--- src/rtl/bus_timer.sv ---
// rtl/bus_timer.sv - memory-mapped 16-bit down-counting timer with prescaler, snapshot read and IRQ
module bus_timer #(
  parameter logic [15:0] BASE = 16'hFE00
) (
  input  logic        clk,
  input  logic        RST,
  input  logic [15:0] AD,
  input  logic [7:0]  DO,
  input  logic        WE,
  input  logic        RDY,
  output logic [7:0]  DI,
  output logic        hit,
  output logic        IRQ
);

  logic        sel;
  logic [2:0]  offset;
  logic        wr;
  logic        tick;
  logic        expire;
  logic [7:0]  rd_data;

  logic [15:0] latch;
  logic [15:0] counter;
  logic [7:0]  pre;
  logic [7:0]  prescaler;
  logic        en;
  logic        cont;
  logic        ie;
  logic        tf;
  logic [7:0]  snap;

  assign sel    = (AD[15:3] == BASE[15:3]);
  assign offset = AD[2:0];
  assign wr     = sel && WE && RDY;
  assign tick   = en && (prescaler == 8'd0);
  assign expire = tick && (counter == 16'd0);

  always_comb begin
    rd_data = 8'h00;
    case (offset)
      3'd0:    rd_data = counter[7:0];
      3'd1:    rd_data = snap;
      3'd2:    rd_data = {5'b00000, ie, cont, en};
      3'd3:    rd_data = {7'b0000000, tf};
      3'd4:    rd_data = pre;
      default: rd_data = 8'h00;
    endcase
  end

  always_ff @(posedge clk) begin
    if (RST) begin
      latch     <= 16'hFFFF;
      counter   <= 16'hFFFF;
      pre       <= 8'h00;
      prescaler <= 8'h00;
      en        <= 1'b0;
      cont      <= 1'b0;
      ie        <= 1'b0;
      tf        <= 1'b0;
      snap      <= 8'h00;
      DI        <= 8'h00;
      hit       <= 1'b0;
      IRQ       <= 1'b0;
    end else begin
      DI  <= sel ? rd_data : 8'h00;
      hit <= sel;
      IRQ <= tf && ie;

      // Capturing the high byte on the low-byte read makes a low-then-high read coherent
      if (sel && (offset == 3'd0) && !WE)
        snap <= counter[15:8];

      if (en) begin
        if (prescaler == 8'd0)
          prescaler <= pre;
        else
          prescaler <= prescaler - 8'd1;
      end

      if (tick) begin
        if (counter == 16'd0) begin
          tf <= 1'b1;
          if (cont)
            counter <= latch;
          else
            en <= 1'b0;
        end else begin
          counter <= counter - 16'd1;
        end
      end

      // Register writes come last so a THI or CTRL write overrides the same-edge tick
      if (wr) begin
        case (offset)
          3'd0: latch[7:0] <= DO;
          3'd1: begin
            latch[15:8] <= DO;
            counter     <= {DO, latch[7:0]};
            prescaler   <= pre;
            en          <= 1'b1;
            tf          <= 1'b0;
          end
          3'd2: {ie, cont, en} <= DO[2:0];
          3'd3: if (DO[0] && !expire) tf <= 1'b0;
          3'd4: pre <= DO;
          default: ;
        endcase
      end
    end
  end

endmodule

--- config.mk ---
export PLATFORM = asap7
export DESIGN_NAME = bus_timer
export DESIGN_NICKNAME = d
export VERILOG_FILES = /design/src/rtl/bus_timer.sv
export SDC_FILE = /design/constraint.sdc
export NUM_CORES = 1
export LEC_CHECK = 0
export ABC_AREA = 1
export BUFFER_PORTS_ARGS = -buffer_cell BUFx2_ASAP7_75t_R
export CORE_MARGIN = 1.5
export CORE_UTILIZATION = 25
export CORNER = TC
export CTS_CLUSTER_DIAMETER = 50
export DETAILED_ROUTE_END_ITERATION = 8
export PLACE_DENSITY = 0.51
export RECOVER_POWER = 25
export SYNTH_ARGS = -nofsm -noshare
export SYNTH_HDL_FRONTEND = slang
export SYNTH_SLANG_ARGS = --single-unit
--- constraint.sdc ---
# times in ps, capacitances in fF
create_clock -name clk -period 580 [get_ports clk]
set_clock_uncertainty 10 [all_clocks]
set_input_delay 116 -clock clk [delete_from_list [all_inputs] [get_ports clk]]
set_output_delay 116 -clock clk [all_outputs]
set_load 5 [all_outputs]
--- asap7_excerpts/config.mk ---
# Excerpt of asap7/config.mk
# A value set with ?= is a default, which the design's own settings replace.
export DONT_USE_CELLS          = *x1p*_ASAP7* *xp*_ASAP7*
export DONT_USE_CELLS          += SDF* ICG*
export MIN_ROUTING_LAYER       ?= M2
export MIN_CLK_ROUTING_LAYER   ?= M4
export MAX_ROUTING_LAYER       ?= M7
--- asap7_excerpts/tech.lef ---
# Excerpt of asap7/lef/asap7_tech_1x_201209.lef
LAYER M2
  TYPE ROUTING ;
  DIRECTION HORIZONTAL ;
  WIDTH 0.018 ;
  PITCH 0.045 0.036 ;
END M2
LAYER M3
  TYPE ROUTING ;
  DIRECTION VERTICAL ;
  PITCH 0.036 ;
  WIDTH 0.018 ;
END M3
LAYER M4
  TYPE ROUTING ;
  DIRECTION HORIZONTAL ;
  PITCH 0.048 ;
  WIDTH 0.024 ;
END M4
LAYER M5
  TYPE ROUTING ;
  DIRECTION VERTICAL ;
  PITCH 0.048 ;
  WIDTH 0.024 ;
END M5
LAYER M6
  TYPE ROUTING ;
  DIRECTION HORIZONTAL ;
  PITCH 0.064 ;
  WIDTH 0.032 ;
END M6
LAYER M7
  TYPE ROUTING ;
  DIRECTION VERTICAL ;
  PITCH 0.064 ;
  WIDTH 0.032 ;
  TYPE ROUTING ;
  DIRECTION VERTICAL ;
END M7
# Excerpt of asap7/lef/asap7sc7p5t_28_R_1x_220121a.lef
SITE asap7sc7p5t
  CLASS CORE ;
  SIZE 0.054 BY 0.270 ;
END asap7sc7p5t
--- asap7_excerpts/setRC.tcl ---
# Excerpt of asap7/setRC.tcl
# Resistance in kohm and capacitance in fF, per um of wire. Final timing uses extracted values instead.
set_layer_rc -layer M2 -resistance 4.62311E-02 -capacitance 1.84542E-01
set_layer_rc -layer M3 -resistance 3.63251E-02 -capacitance 1.53955E-01
set_layer_rc -layer M4 -resistance 2.03083E-02 -capacitance 1.89434E-01
set_layer_rc -layer M5 -resistance 1.93005E-02 -capacitance 1.71593E-01
set_layer_rc -layer M6 -resistance 1.18619E-02 -capacitance 1.76146E-01
set_layer_rc -layer M7 -resistance 1.25311E-02 -capacitance 1.47030E-01
set_wire_rc -signal -resistance 3.23151E-02 -capacitance 1.73323E-01
set_wire_rc -clock -resistance 5.13971E-02 -capacitance 1.44549E-01
--- asap7_excerpts/cells.lib ---
/* Excerpt of the cell library that the flow read, with its values unchanged. Cells: for some kinds
   of gate, the type with the most instances after synthesis (run 1). Some cells of the worst setup
   path after synthesis (run 1) are included. Some of that path's arcs have their delay table, in
   full. The other tables are samples, cut to their first index points. All files have the units and
   conditions of the first. Other cells, attributes and tables are omitted. */
/* asap7/lib/NLDM/asap7sc7p5t_INVBUF_RVT_TT_nldm_220122.lib.gz */
library (asap7sc7p5t_INVBUF_RVT_TT_nldm_211120) {
  delay_model : table_lookup;
  capacitive_load_unit (1,ff);
  leakage_power_unit : "1pW";
  time_unit : "1ps";
  voltage_unit : "1V";
  input_threshold_pct_fall : 50;
  input_threshold_pct_rise : 50;
  nom_temperature : 25;
  nom_voltage : 0.7;
  output_threshold_pct_fall : 50;
  output_threshold_pct_rise : 50;
  slew_lower_threshold_pct_fall : 10;
  slew_lower_threshold_pct_rise : 10;
  slew_upper_threshold_pct_fall : 90;
  slew_upper_threshold_pct_rise : 90;
  operating_conditions (PVT_0P7V_25C) {
    process : 1;
    temperature : 25;
    voltage : 0.7;
  }
  cell (INVx1_ASAP7_75t_R) {
    area : 0.04374;
    leakage_power () {
      value : 51.1588;
    }
    pin (Y) {
      direction : output;
      function : "!A";
    }
    pin (A) {
      direction : input;
      capacitance : 0.619928;
      rise_capacitance : 0.619928;
      fall_capacitance : 0.619647;
    }
  }
}
/* asap7/lib/NLDM/asap7sc7p5t_OA_RVT_TT_nldm_211120.lib.gz */
library (asap7sc7p5t_OA_RVT_TT_nldm_211120) {
  cell (OAI21x1_ASAP7_75t_R) {
    area : 0.11664;
    leakage_power () {
      value : 140.085;
    }
    pin (Y) {
      direction : output;
      function : "(!A1 * !A2) + (!B)";
    }
    pin (A1) {
      direction : input;
      capacitance : 1.1124;
      rise_capacitance : 1.1124;
      fall_capacitance : 1.09705;
    }
    pin (A2) {
      direction : input;
      capacitance : 0.952497;
      rise_capacitance : 0.952497;
      fall_capacitance : 0.952422;
    }
    pin (B) {
      direction : input;
      capacitance : 1.25069;
      rise_capacitance : 1.24855;
      fall_capacitance : 1.25069;
    }
  }
}
/* asap7/lib/NLDM/asap7sc7p5t_SEQ_RVT_TT_nldm_220123.lib */
library (asap7sc7p5t_SEQ_RVT_TT_nldm_220123) {
  power_lut_template (passive_power_template_7x1) {
    variable_1 : input_transition_time;
  }
  cell (DFFHQNx1_ASAP7_75t_R) {
    area : 0.2916;
    leakage_power () {
      value : 229.737;
    }
    pin (QN) {
      direction : output;
      function : "IQN";
    }
    pin (CLK) {
      direction : input;
      capacitance : 0.474736;
      rise_capacitance : 0.474467;
      fall_capacitance : 0.474736;
      internal_power () {
        when : "(!D * !QN)";
        fall_power (passive_power_template_7x1) {
          index_1 ("5, 10, 20");
          values ( \
            "0.573837, 0.570405, 0.564506" \
          );
        }
      }
    }
    pin (D) {
      direction : input;
      capacitance : 0.558822;
      rise_capacitance : 0.558822;
      fall_capacitance : 0.555706;
    }
    ff (IQN,IQNN) {
      clocked_on : "CLK";
      next_state : "!D";
    }
  }
}
/* asap7/lib/NLDM/asap7sc7p5t_SIMPLE_RVT_TT_nldm_211120.lib.gz */
library (asap7sc7p5t_SIMPLE_RVT_TT_nldm_211120) {
  lu_table_template (delay_template_7x7_x1) {
    variable_1 : input_net_transition;
    variable_2 : total_output_net_capacitance;
  }
  power_lut_template (power_template_7x7_x1) {
    variable_1 : input_transition_time;
    variable_2 : total_output_net_capacitance;
  }
  cell (NAND2x1_ASAP7_75t_R) {
    area : 0.08748;
    leakage_power () {
      value : 91.2355;
    }
    pin (Y) {
      direction : output;
      function : "(!A) + (!B)";
      internal_power () {
        related_pin : "B";
        rise_power (power_template_7x7_x1) {
          index_1 ("5, 10, 20");
          index_2 ("0.72, 1.44");
          values ( \
            "0.193895, 0.201608", \
            "0.186267, 0.19231", \
            "0.178721, 0.183319" \
          );
        }
      }
    }
    pin (A) {
      direction : input;
      capacitance : 0.990183;
      rise_capacitance : 0.990183;
      fall_capacitance : 0.953971;
    }
    pin (B) {
      direction : input;
      capacitance : 0.990331;
      rise_capacitance : 0.988843;
      fall_capacitance : 0.990331;
    }
  }
  cell (NAND2x2_ASAP7_75t_R) {
    area : 0.1458;
    pin (Y) {
      direction : output;
      function : "(!A) + (!B)";
      timing () {
        related_pin : "B";
        timing_sense : negative_unate;
        timing_type : combinational;
        cell_rise (delay_template_7x7_x1) {
          index_1 ("5, 10, 20, 40, 80, 160, 320");
          index_2 ("1.44, 2.88, 5.76, 11.52, 23.04, 46.08, 92.16");
          values ( \
            "8.55846, 11.6375, 17.5814, 29.141, 52.0179, 97.6616, 188.907", \
            "10.295, 13.3457, 19.2224, 30.8196, 53.7091, 99.3381, 190.594", \
            "13.4508, 16.9193, 22.8014, 34.3481, 57.3793, 103.087, 194.19", \
            "17.9853, 22.6464, 30.0821, 42.0118, 64.8345, 110.384, 201.503", \
            "24.4276, 30.8978, 40.9095, 56.0028, 79.8764, 125.16, 216.191", \
            "33.6499, 42.5444, 56.2274, 77.4247, 108.551, 155.981, 247.081", \
            "47.8284, 59.1631, 78.1231, 107.036, 149.713, 212.42, 307.624" \
          );
        }
      }
    }
    pin (A) {
      direction : input;
      capacitance : 1.92205;
      rise_capacitance : 1.92205;
      fall_capacitance : 1.84754;
    }
    pin (B) {
      direction : input;
      capacitance : 2.03952;
      rise_capacitance : 2.03814;
      fall_capacitance : 2.03952;
    }
  }
  cell (NOR2x1_ASAP7_75t_R) {
    area : 0.08748;
    leakage_power () {
      value : 82.0628;
    }
    pin (Y) {
      direction : output;
      function : "(!A * !B)";
      timing () {
        related_pin : "B";
        timing_sense : negative_unate;
        timing_type : combinational;
        cell_rise (delay_template_7x7_x1) {
          index_1 ("5, 10, 20, 40, 80, 160, 320");
          index_2 ("0.72, 1.44, 2.88, 5.76, 11.52, 23.04, 46.08");
          values ( \
            "8.21993, 11.1629, 16.8677, 28.0452, 50.4656, 95.2178, 184.709", \
            "9.71345, 12.7294, 18.3724, 29.6078, 52.0548, 96.8005, 186.4", \
            "12.2779, 15.8252, 21.623, 32.8967, 55.2697, 99.886, 189.438", \
            "15.6756, 20.4139, 27.8606, 39.4473, 61.8779, 106.531, 195.971", \
            "19.9003, 26.358, 36.3008, 51.8688, 75.5422, 120.47, 208.914", \
            "25.2662, 33.8815, 47.4124, 68.0857, 99.8104, 147.629, 237.408", \
            "31.9081, 43.0836, 61.2083, 89.1961, 132.093, 195.567, 292.277" \
          );
        }
      }
    }
    pin (A) {
      direction : input;
      capacitance : 1.00136;
      rise_capacitance : 0.963743;
      fall_capacitance : 1.00136;
    }
    pin (B) {
      direction : input;
      capacitance : 1.01718;
      rise_capacitance : 1.01718;
      fall_capacitance : 1.01471;
    }
  }
}
======== Use of the excerpt's cells after synthesis (run 1) ========
cells by type
  library cell                   number  area (µm²)
  NAND2x1                        74      6.474
  INVx1                          71      3.106
  DFFHQNx1                       70      20.412
  NOR2x1                         59      5.161
  OAI21x1                        49      5.715
  NAND2x2                        7       1.021
  types not in the excerpt (29)  205     24.334
  total                          535     66.222

======== Slew, load and delay along the worst setup path after synthesis (run 1) ========
No wires, ideal clock.
launch
  path type ............................... input port to flip-flop
  input arrival ........................... 116.0 ps
arcs
  library cell  pins    transitions   slew at the input (ps)  fanout  output load (fF)  arc delay (ps)  arrival at the output (ps)
  NAND2x1       A to Y  fall to rise  0.0                     2       1.64              12.3            128.3
  NOR2x1        B to Y  rise to fall  20.9                    1       1.85              16.5            144.8
  NAND2x2       A to Y  fall to rise  18.0                    2       3.68              19.6            164.4
  NOR2x1        B to Y  rise to fall  24.3                    3       3.56              23.5            187.9
  NAND2x2       B to Y  fall to rise  32.6                    6       5.16              26.0            213.9
  NOR2x1        B to Y  rise to fall  31.2                    2       1.64              18.3            232.2
  NOR2x1        B to Y  fall to rise  24.6                    7       8.28              44.2            276.4
  OAI21x1       B to Y  rise to fall  75.4                    1       1.25              23.5            299.9
  OAI21x1       B to Y  fall to rise  26.5                    1       0.56              10.6            310.4
at the end point
  arrival time ............................ 310.4 ps
  data required time ...................... 548.6 ps
  path slack .............................. 238.2 ps

==> flow_summary.json, run 1 <==
{
  "postCtsSetupRepairBufs": 0,
  "rsz0062_at_grt": "no",
  "max_slew_margin_pct": 3.47,
  "synth_nets": 563,
  "ys_seq_area_share_pct": 30.8,
  "die-area_um2": 372,
  "crit_type": "flip-flop to flip-flop",
  "final_max_slew_viol_count": 0,
  "p_total_w": 0.000255,
  "ctsResizeCount": 0,
  "place_hpwl_mm": 1.25,
  "grt_max_degree": 31,
  "num_rows": 59,
  "p_per_area_nw_per_um2": 3520,
  "cts-root-buf": "BUFx4",
  "die_w_um": 19.3,
  "grt_pass1_vias": 4310,
  "coreArea_um2": 259,
  "path_cells": "NAND2x2 > NOR2x1 > NAND2x2 > NOR2x1 > INVx1 > OA21x2 > OAI21x1 > NAND2x1",
  "wl_per_cell_um": 2.26,
  "port_buffers": 37,
  "syn-cell-area_um2": 66.2,
  "post-route-min-period_ps": 391,
  "stdcell_count": 689,
  "p_leak_nw": 63.8,
  "wl_mm": 1.56,
  "slowest_stage": "DFFHQNx1",
  "grt_pass1_wl_mm": 2.36,
  "postLayoutCellArea_um2": 72.4,
  "drive_above_1_share_pct": 23.5,
  "drtPass1Iterations": 4,
  "finalSetupTns_ps": 0,
  "whs_ps": 41.7,
  "ant_nets": 0,
  "synth_seq_cells": 70,
  "cts_inserted_buffers": 9,
  "ir_drop_mv": 0.882,
  "start_util_pct": 25.6,
  "setup_violations": 0,
  "yosys_warnings": 1,
  "vias_per_cell": 6.69,
  "grt_overflow": 0,
  "finalNetCount": 596,
  "cts.path.max_buffers": 2,
  "cp-end-kind": "flip-flop",
  "globalplace.congestion": 0.562,
  "clock-sinks": 70,
  "start_kind": "flip-flop",
  "slowest_delay_ps": 74,
  "cp_max_fo": 12,
  "maxCapViolCount": 0,
  "status": "finished, final reports clean",
  "max_freq_mhz": 2560,
  "cts_tree": "built",
  "final_cell_mix": "76 x NAND2x1, 71 x INVx1, 70 x DFFHQNx1",
  "drt_iter0_markers": 80,
  "antenna_cells": 0,
  "ys_types": 35,
  "vias": 4608,
  "post-route-period-util_pct": 67.4,
  "min_path_type": "flip-flop to flip-flop",
  "path_clk_slew_ps": 22,
  "layout_commonest_cell": "NAND2x1",
  "placed_area_um2": 71.0,
  "die_y_um": 19.3,
  "io_pins": 38,
  "area_delta_synth_final_pct": 9.27,
  "synth-async-reset-ratio_pct": 0,
  "ctsHtreeMaxLevel": 3,
  "worstPathArrival_ps": 433,
  "grt.total_usage_pct": 5.19,
  "worst_slew_pin_slew_ps": 309,
  "worstPathRequired_ps": 622,
  "rrSetupSlack_ps": 189,
  "synth_flop_cell": "DFFHQNx1",
  "clk_latency_ps": 65,
  "dp.cells": 675,
  "final_hold_viol_count": 0,
  "drc": 0,
  "syn_avg_cell_area_um2": 0.124,
  "synthCells": 535,
  "postCtsHoldBufs": 0
}
==> power breakdown <==
part	leakage [nW]	switching [W]	internal (W)
Sequential	15.1	0.00000000184	0.000142
Combinational	46.9	0.0000110	0.00000570
Clock	1.86	0.0000502	0.0000461
==> worst max-delay path: cells and delay by family, from the launching register on <==
| family | cells | cell delay, ps |
|---|---|---|
| flops | 1 | 74 |
| buf+inv | 1 | 57 |
| compound gates | 2 | 44 |
| simple gates | 5 | 188 |
==> worst paths after layout <==
path | end | cells after the start | start
worst max-delay path | counter[10] | 8 | counter[1]
worst min-delay path | latch[13] | 1 | latch[13]
worst max register to register | counter[10] | 8 | counter[1]
worst min register to register | latch[13] | 1 | latch[13]
==> stage by stage <==
| step | util (%) | setup WS (ps) |
|---|---|---|
| finish | 27.9 | 189 |
| floorplan | - | 238 |
| global route | 27.9 | 176 |
| CTS | 28.0 | 189 |
| global placement | 27.4 | 177 |
| detailed placement | 27.4 | 168 |
==> Yosys cell counts (2+ instances only) <==
cell type  number  area [um^2]
XNOR2x2         2        0.321
DFFHQNx1       70         20.4
NAND2x1        74         6.47
NOR3x1          6        0.962
XOR2x2          8         1.28
BUFx3           6        0.525
BUFx2           9        0.656
AOI211x1        6         1.05
OA211x2         8        0.933
BUFx6f          2        0.292
NOR2x1         59         5.16
AND3x1          8        0.700
OA22x2          2        0.292
INVx1          71         3.11
AND4x1          6        0.612
NAND3x1        26         4.17
AO22x1         11         1.44
AND2x2         15         1.31
OAI21x1        49         5.72
AOI21x1        23         2.68
OA21x2         31         3.16
OR4x1           2        0.204
AO21x1         22         1.92
NAND2x2         7         1.02
NOR2x2          2        0.292
==> routing by layer <==
metal  wire length (um)  global-route usage, %
M3                  724                   9.85
M7                    0                      0
M5                   52                   1.25
M4                  107                   2.09
M2                  675                   12.2
M6                    0                      0
==> registers in the layout, indices dropped and copies added (netlist names) <==
| register | flops |
|---|---|
| DI | 8 |
| pre | 8 |
| snap | 8 |
| cont | 1 |
| ie | 1 |
| latch | 16 |
| en | 1 |
| counter | 16 |
| hit | 1 |
| tf | 1 |
| prescaler | 8 |
| IRQ | 1 |
==> area by class of cell <==
cell class / instances / area (um^2)
fill: 1176 / 187
multi-input combinational: 373 / 40.7
sequential: 70 / 20.4
tap: 118 / 3.44
inverter: 73 / 3.27
timing repair buffer: 41 / 3.03
clock buffer: 14 / 1.55
==> kinds of logic after synthesis <==
| family | after synthesis | synth area share, % |
|---|---|---|
| and+or+nand+nor | 208 | 32.6 |
| xor gates and xnor gates | 10 | 2.42 |
| buffers and inverters | 92 | 7.60 |
| AOI/OAI and AO/OA | 155 | 26.5 |
| DFF | 70 | 30.8 |
Power figures use the tool's default switching activity.
==> run 2, diff against run 1 <==
--- a/config.mk
+++ b/config.mk
@@ -12,7 +12,7 @@
 export CORNER = TC
 export CTS_CLUSTER_DIAMETER = 50
 export DETAILED_ROUTE_END_ITERATION = 8
-export PLACE_DENSITY = 0.51
+export PLACE_DENSITY = 0.52
 export RECOVER_POWER = 25
 export SYNTH_ARGS = -nofsm -noshare
 export SYNTH_HDL_FRONTEND = slang
==> constraint.sdc (replaced) <==
# times in ps, capacitances in fF
create_clock -name clk -period 350 [get_ports clk]
set_clock_uncertainty 10 [all_clocks]
set_input_delay 70 -clock clk [delete_from_list [all_inputs] [get_ports clk]]
set_output_delay 70 -clock clk [all_outputs]
set_load 5 [all_outputs]
==> flow_summary.json, run 2 (synthesis gave the netlist of run 1 again) <==
{
  "slowest_stage": "DFFHQNx1",
  "globalplace.congestion": 0.553,
  "crit_family": "simple AND/OR/NAND/NOR gates",
  "drive_above_1_share_pct": 26.5,
  "crit_type": "flip-flop to flip-flop",
  "port_buffers": 37,
  "antenna_cells": 0,
  "wl_per_cell_um": 2.21,
  "path_cells": "NAND2x2 > NOR2x1 > NAND2x2 > NOR3x1 > NAND3x1 > NAND3x1 > OAI21x1",
  "place_ws_ps": 31.0,
  "ff_latch_area_um2": 20.4,
  "ant_nets": 0,
  "cts_inserted_buffers": 9,
  "clock-sinks": 70,
  "place_hpwl_mm": 1.28,
  "multi_input_area_um2": 40.6,
  "maxCapViolCount": 0,
  "ctsResizeCount": 0,
  "finalNetCount": 616,
  "wl_mm": 1.57,
  "grt_pass1_vias": 4411,
  "max_slew_margin_pct": 51.7,
  "rsz0062_at_grt": "no",
  "final_cell_mix": "74 x NAND2x1, 71 x INVx1, 70 x DFFHQNx1",
  "cts_tree": "built",
  "die-area_um2": 372,
  "path_clk_slew_ps": 23,
  "min_path_type": "input pin to flip-flop",
  "final_hold_viol_count": 0,
  "slowest_delay_ps": 73,
  "drtPass1Iterations": 4,
  "setup_slack_ps": 50.9,
  "start_util_pct": 25.6,
  "cp_max_fo": 8,
  "cts-root-buf": "BUFx4",
  "num_rows": 59,
  "ctsHtreeMaxLevel": 3,
  "coreArea_um2": 259,
  "cts.path.max_buffers": 2,
  "post-route-period-util_pct": 85.4,
  "vias": 4645,
  "largestRegisters": "counter (16), latch (16)",
  "die_y_um": 19.3,
  "grt_max_degree": 21,
  "clk_latency_ps": 64,
  "finalSetupTns_ps": 0,
  "start_kind": "flip-flop",
  "post-route-min-period_ps": 299,
  "setup_violations": 0,
  "wl_m2_um": 669,
  "drt_iter0_markers": 69,
  "rrSetupSlack_ps": 51,
  "worst_slew_pin_slew_ps": 155,
  "postCtsSetupRepairBufs": 0,
  "p_per_area_nw_per_um2": 6120,
  "ir_drop_mv": 1.80,
  "worstPathArrival_ps": 339,
  "grt_pass1_wl_mm": 2.39,
  "dr_wl_m4_um": 105,
  "path_buf_inv": 0,
  "vias_per_cell": 6.53,
  "die_w_um": 19.3,
  "layout_commonest_cell": "NAND2x1",
  "grt_overflow": 0,
  "grt.total_usage_pct": 5.16,
  "status": "finished, final reports clean",
  "io_pins": 38,
  "n_fill_cell": 1186,
  "postCtsHoldBufs": 0,
  "cp-end-kind": "flip-flop",
  "final_max_slew_viol_count": 0,
  "p_leak_nw": 68.6,
  "worstPathRequired_ps": 390,
  "area_delta_synth_final_pct": 12.8,
  "drc": 0,
  "wl_m3_um": 742,
  "max_freq_mhz": 3340
}
run 2: final timing paths:
kind,startpoint,end,cells after the start
setup reg to reg,counter[1],counter[5],7
hold / removal,DO[3],latch[3],2
hold reg to reg,latch[12],latch[12],1
setup / recovery,counter[1],counter[5],7
run 2: power breakdown:
part	switching, W	leakage (nW)	internal [W]	total [W]
Combinational	0.0000187	50.9	0.0000101	0.0000288
Clock	0.0000855	2.69	0.000108	0.000193
Sequential	0.00000000296	15.1	0.000235	0.000235
Total	0.000104	68.6	0.000353	0.000457
run 2: layer usage:
metal,up-vias,share of wire (%),global-route usage [%]
M4,37,6.7,1.58
M3,183,47,10.2
M1,1866,-,-
M7,-,0,0
M5,0,3.3,1.31
M2,2559,43,12.0
M6,0,0,0
run 2: layout make-up:
class                           count  area share (%)
Clock inverter                      1          0.0976
Sequential cell                    70            27.3
Clock buffer                       15            2.66
Inverter                           73            4.37
Timing Repair Buffer               61            6.50
Tap cell                          118            4.61
Multi-Input combinational cell    373            54.4
run 2: stage by stage:
stage / total power (W) / utilization, % / hold slack [ps] / instances / cell area (um^2)
2_1_floorplan: 0.000263 / - / 39.4 / 535 / 66.2
3_3_place_gp: 0.000274 / 28.1 / 41.0 / 695 / 72.9
3_5_place_dp: 0.000274 / 28.1 / 41.1 / 695 / 72.9
4_1_cts: 0.000460 / 28.9 / 12.9 / 711 / 74.9
5_1_grt: 0.000467 / 28.8 / 12.5 / 711 / 74.7
6_report: 0.000457 / 28.8 / 17.1 / 711 / 74.7
==> run 3, diff against run 2 <==
--- a/config.mk
+++ b/config.mk
@@ -7,7 +7,7 @@
 export LEC_CHECK = 0
 export ABC_AREA = 1
 export BUFFER_PORTS_ARGS = -buffer_cell BUFx2_ASAP7_75t_R
-export CORE_MARGIN = 1.5
+export CORE_MARGIN = 1.2
 export CORE_UTILIZATION = 25
 export CORNER = TC
 export CTS_CLUSTER_DIAMETER = 50
==> flow_summary.json, run 3 (synthesis gave the netlist of run 1 again) <==
{
  "status": "finished, final reports clean",
  "port_buffers": 37,
  "maxCapViolCount": 0,
  "wl_mm": 1.56,
  "grt_use_m3_pct": 10.9,
  "cts_tree": "built",
  "die-area_um2": 349,
  "slowest_delay_ps": 74,
  "cts.path.max_buffers": 2,
  "path_cells": "NAND2x2 > NOR2x1 > NAND2x2 > NOR3x1 > NAND3x1 > NAND3x1 > OAI21x1",
  "use_m2_pct": 13.2,
  "num_rows": 59,
  "post-route-min-period_ps": 323,
  "reg2reg_depth": 7,
  "layout_commonest_cell": "NAND2x1",
  "crit_type": "flip-flop to flip-flop",
  "grt_overflow": 0,
  "wl_per_cell_um": 2.19,
  "finalSetupTns_ps": 0,
  "largestRegisters": "counter (16), latch (16)",
  "grt_max_degree": 21,
  "vias": 4626,
  "start_kind": "flip-flop",
  "drive_above_1_share_pct": 26.2,
  "globalplace.congestion": 0.568,
  "worstPathRequired_ps": 392,
  "p_leak_nw": 69.0,
  "place_hpwl_mm": 1.26,
  "clk_latency_ps": 67,
  "antenna_cells": 0,
  "worst_slew_pin_slew_ps": 184,
  "rrSetupSlack_ps": 27,
  "drt_iter0_markers": 50,
  "coreArea_um2": 258,
  "cp-end-kind": "flip-flop",
  "postCtsHoldBufs": 0,
  "cp_max_fo": 8,
  "setup_violations": 0,
  "rsz0062_at_grt": "no",
  "slowest_stage": "DFFHQNx1",
  "utilization_pct": 29.0,
  "die_y_um": 18.7,
  "min_path_type": "input pin to flip-flop",
  "drtPass1Iterations": 4,
  "clock-sinks": 70,
  "io_pins": 38,
  "rr_endpoint": "counter[5]",
  "area_delta_synth_final_pct": 13.1,
  "max_slew_margin_pct": 42.4,
  "final_cell_mix": "76 x NAND2x1, 71 x INVx1, 70 x DFFHQNx1",
  "grt_pass1_vias": 4364,
  "drc": 0,
  "path_clk_slew_ps": 24,
  "start_util_pct": 25.7,
  "cts-root-buf": "BUFx4",
  "finalNetCount": 615,
  "min_path_cells": 2,
  "hold_end": "latch[3]",
  "vias_per_cell": 6.52,
  "timing.rr.start": "counter[1]",
  "gr-max-usage-layer": "M2",
  "p_per_area_nw_per_um2": 6410,
  "ctsResizeCount": 0,
  "post-route-period-util_pct": 92.3,
  "die_w_um": 18.7,
  "ir_drop_mv": 1.72,
  "ant_nets": 0,
  "ctsHtreeMaxLevel": 3,
  "final_hold_viol_count": 0,
  "cts_inserted_buffers": 9,
  "final_max_slew_viol_count": 0,
  "grt_use_m4_pct": 1.79,
  "max_freq_mhz": 3100,
  "grt.total_usage_pct": 5.55,
  "grt_pass1_wl_mm": 2.38,
  "min_from": "DO[3]",
  "postCtsSetupRepairBufs": 0,
  "worstPathArrival_ps": 365
}
==> run 3: cell count changes in the layout (fill, tap and decap cells not counted), sizes merged <==
| cell | delta |
|---|---|
| BUF | -2 |
| INV | +1 |
==> run 3: metal layers <==
metal	vias up	wire length (um)
M6	0	0
M3	189	737
M5	0	38
M2	2537	672
M4	37	107
M1	1863	-
M7	-	0
==> run 3: critical path, delay by kind of cell (launching register included) <==
kind            cells  cell delay [ps]
simple gates        6              207
compound gates      1               13
flops               1               74
==> run 3: worst max-delay path by stage <==
stage,depth (start not counted),endpoint,startpoint,slack [ps]
5_1_grt,7,counter[9],counter[1],12
3_5_place_dp,10,prescaler[0],AD[10],15
4_1_cts,7,counter[11],counter[1],26
2_1_floorplan,9,prescaler[0],AD[10],54
6_report,7,counter[5],counter[1],27
3_3_place_gp,10,prescaler[0],AD[14],21
==> run 3: power by group <==
group / leakage (nW) / internal [W] / switching (W)
sequential: 15.1 / 0.000235 / 0.00000000286
combinational: 50.7 / 0.00000990 / 0.0000185
clock: 3.22 / 0.000126 / 0.0000914
==> run 3: through the flow <==
step | setup slack (ps) | total power [W] | area, um^2 | std cells | hold WS (ps)
detailed placement | 15.1 | 0.000274 | 72.8 | 694 | 41.2
floorplan | 54.2 | 0.000263 | 66.2 | 535 | 39.4
global route | 12.4 | 0.000490 | 74.9 | 710 | 9.60
global placement | 21.0 | 0.000274 | 72.8 | 694 | 40.9
CTS | 25.7 | 0.000483 | 75.2 | 710 | 12.6
finish | 27.0 | 0.000480 | 74.9 | 710 | 14.2
==> run 3: cell type report <==
type / instances / area (um^2)
clock buffers: 14 / 2.19
multi-input cells: 373 / 40.7
inverters: 73 / 3.27
flip-flops and latches: 70 / 20.4
clock inverters: 2 / 0.175
fillers: 1186 / 183
repair buffers: 60 / 4.75
well taps: 118 / 3.44
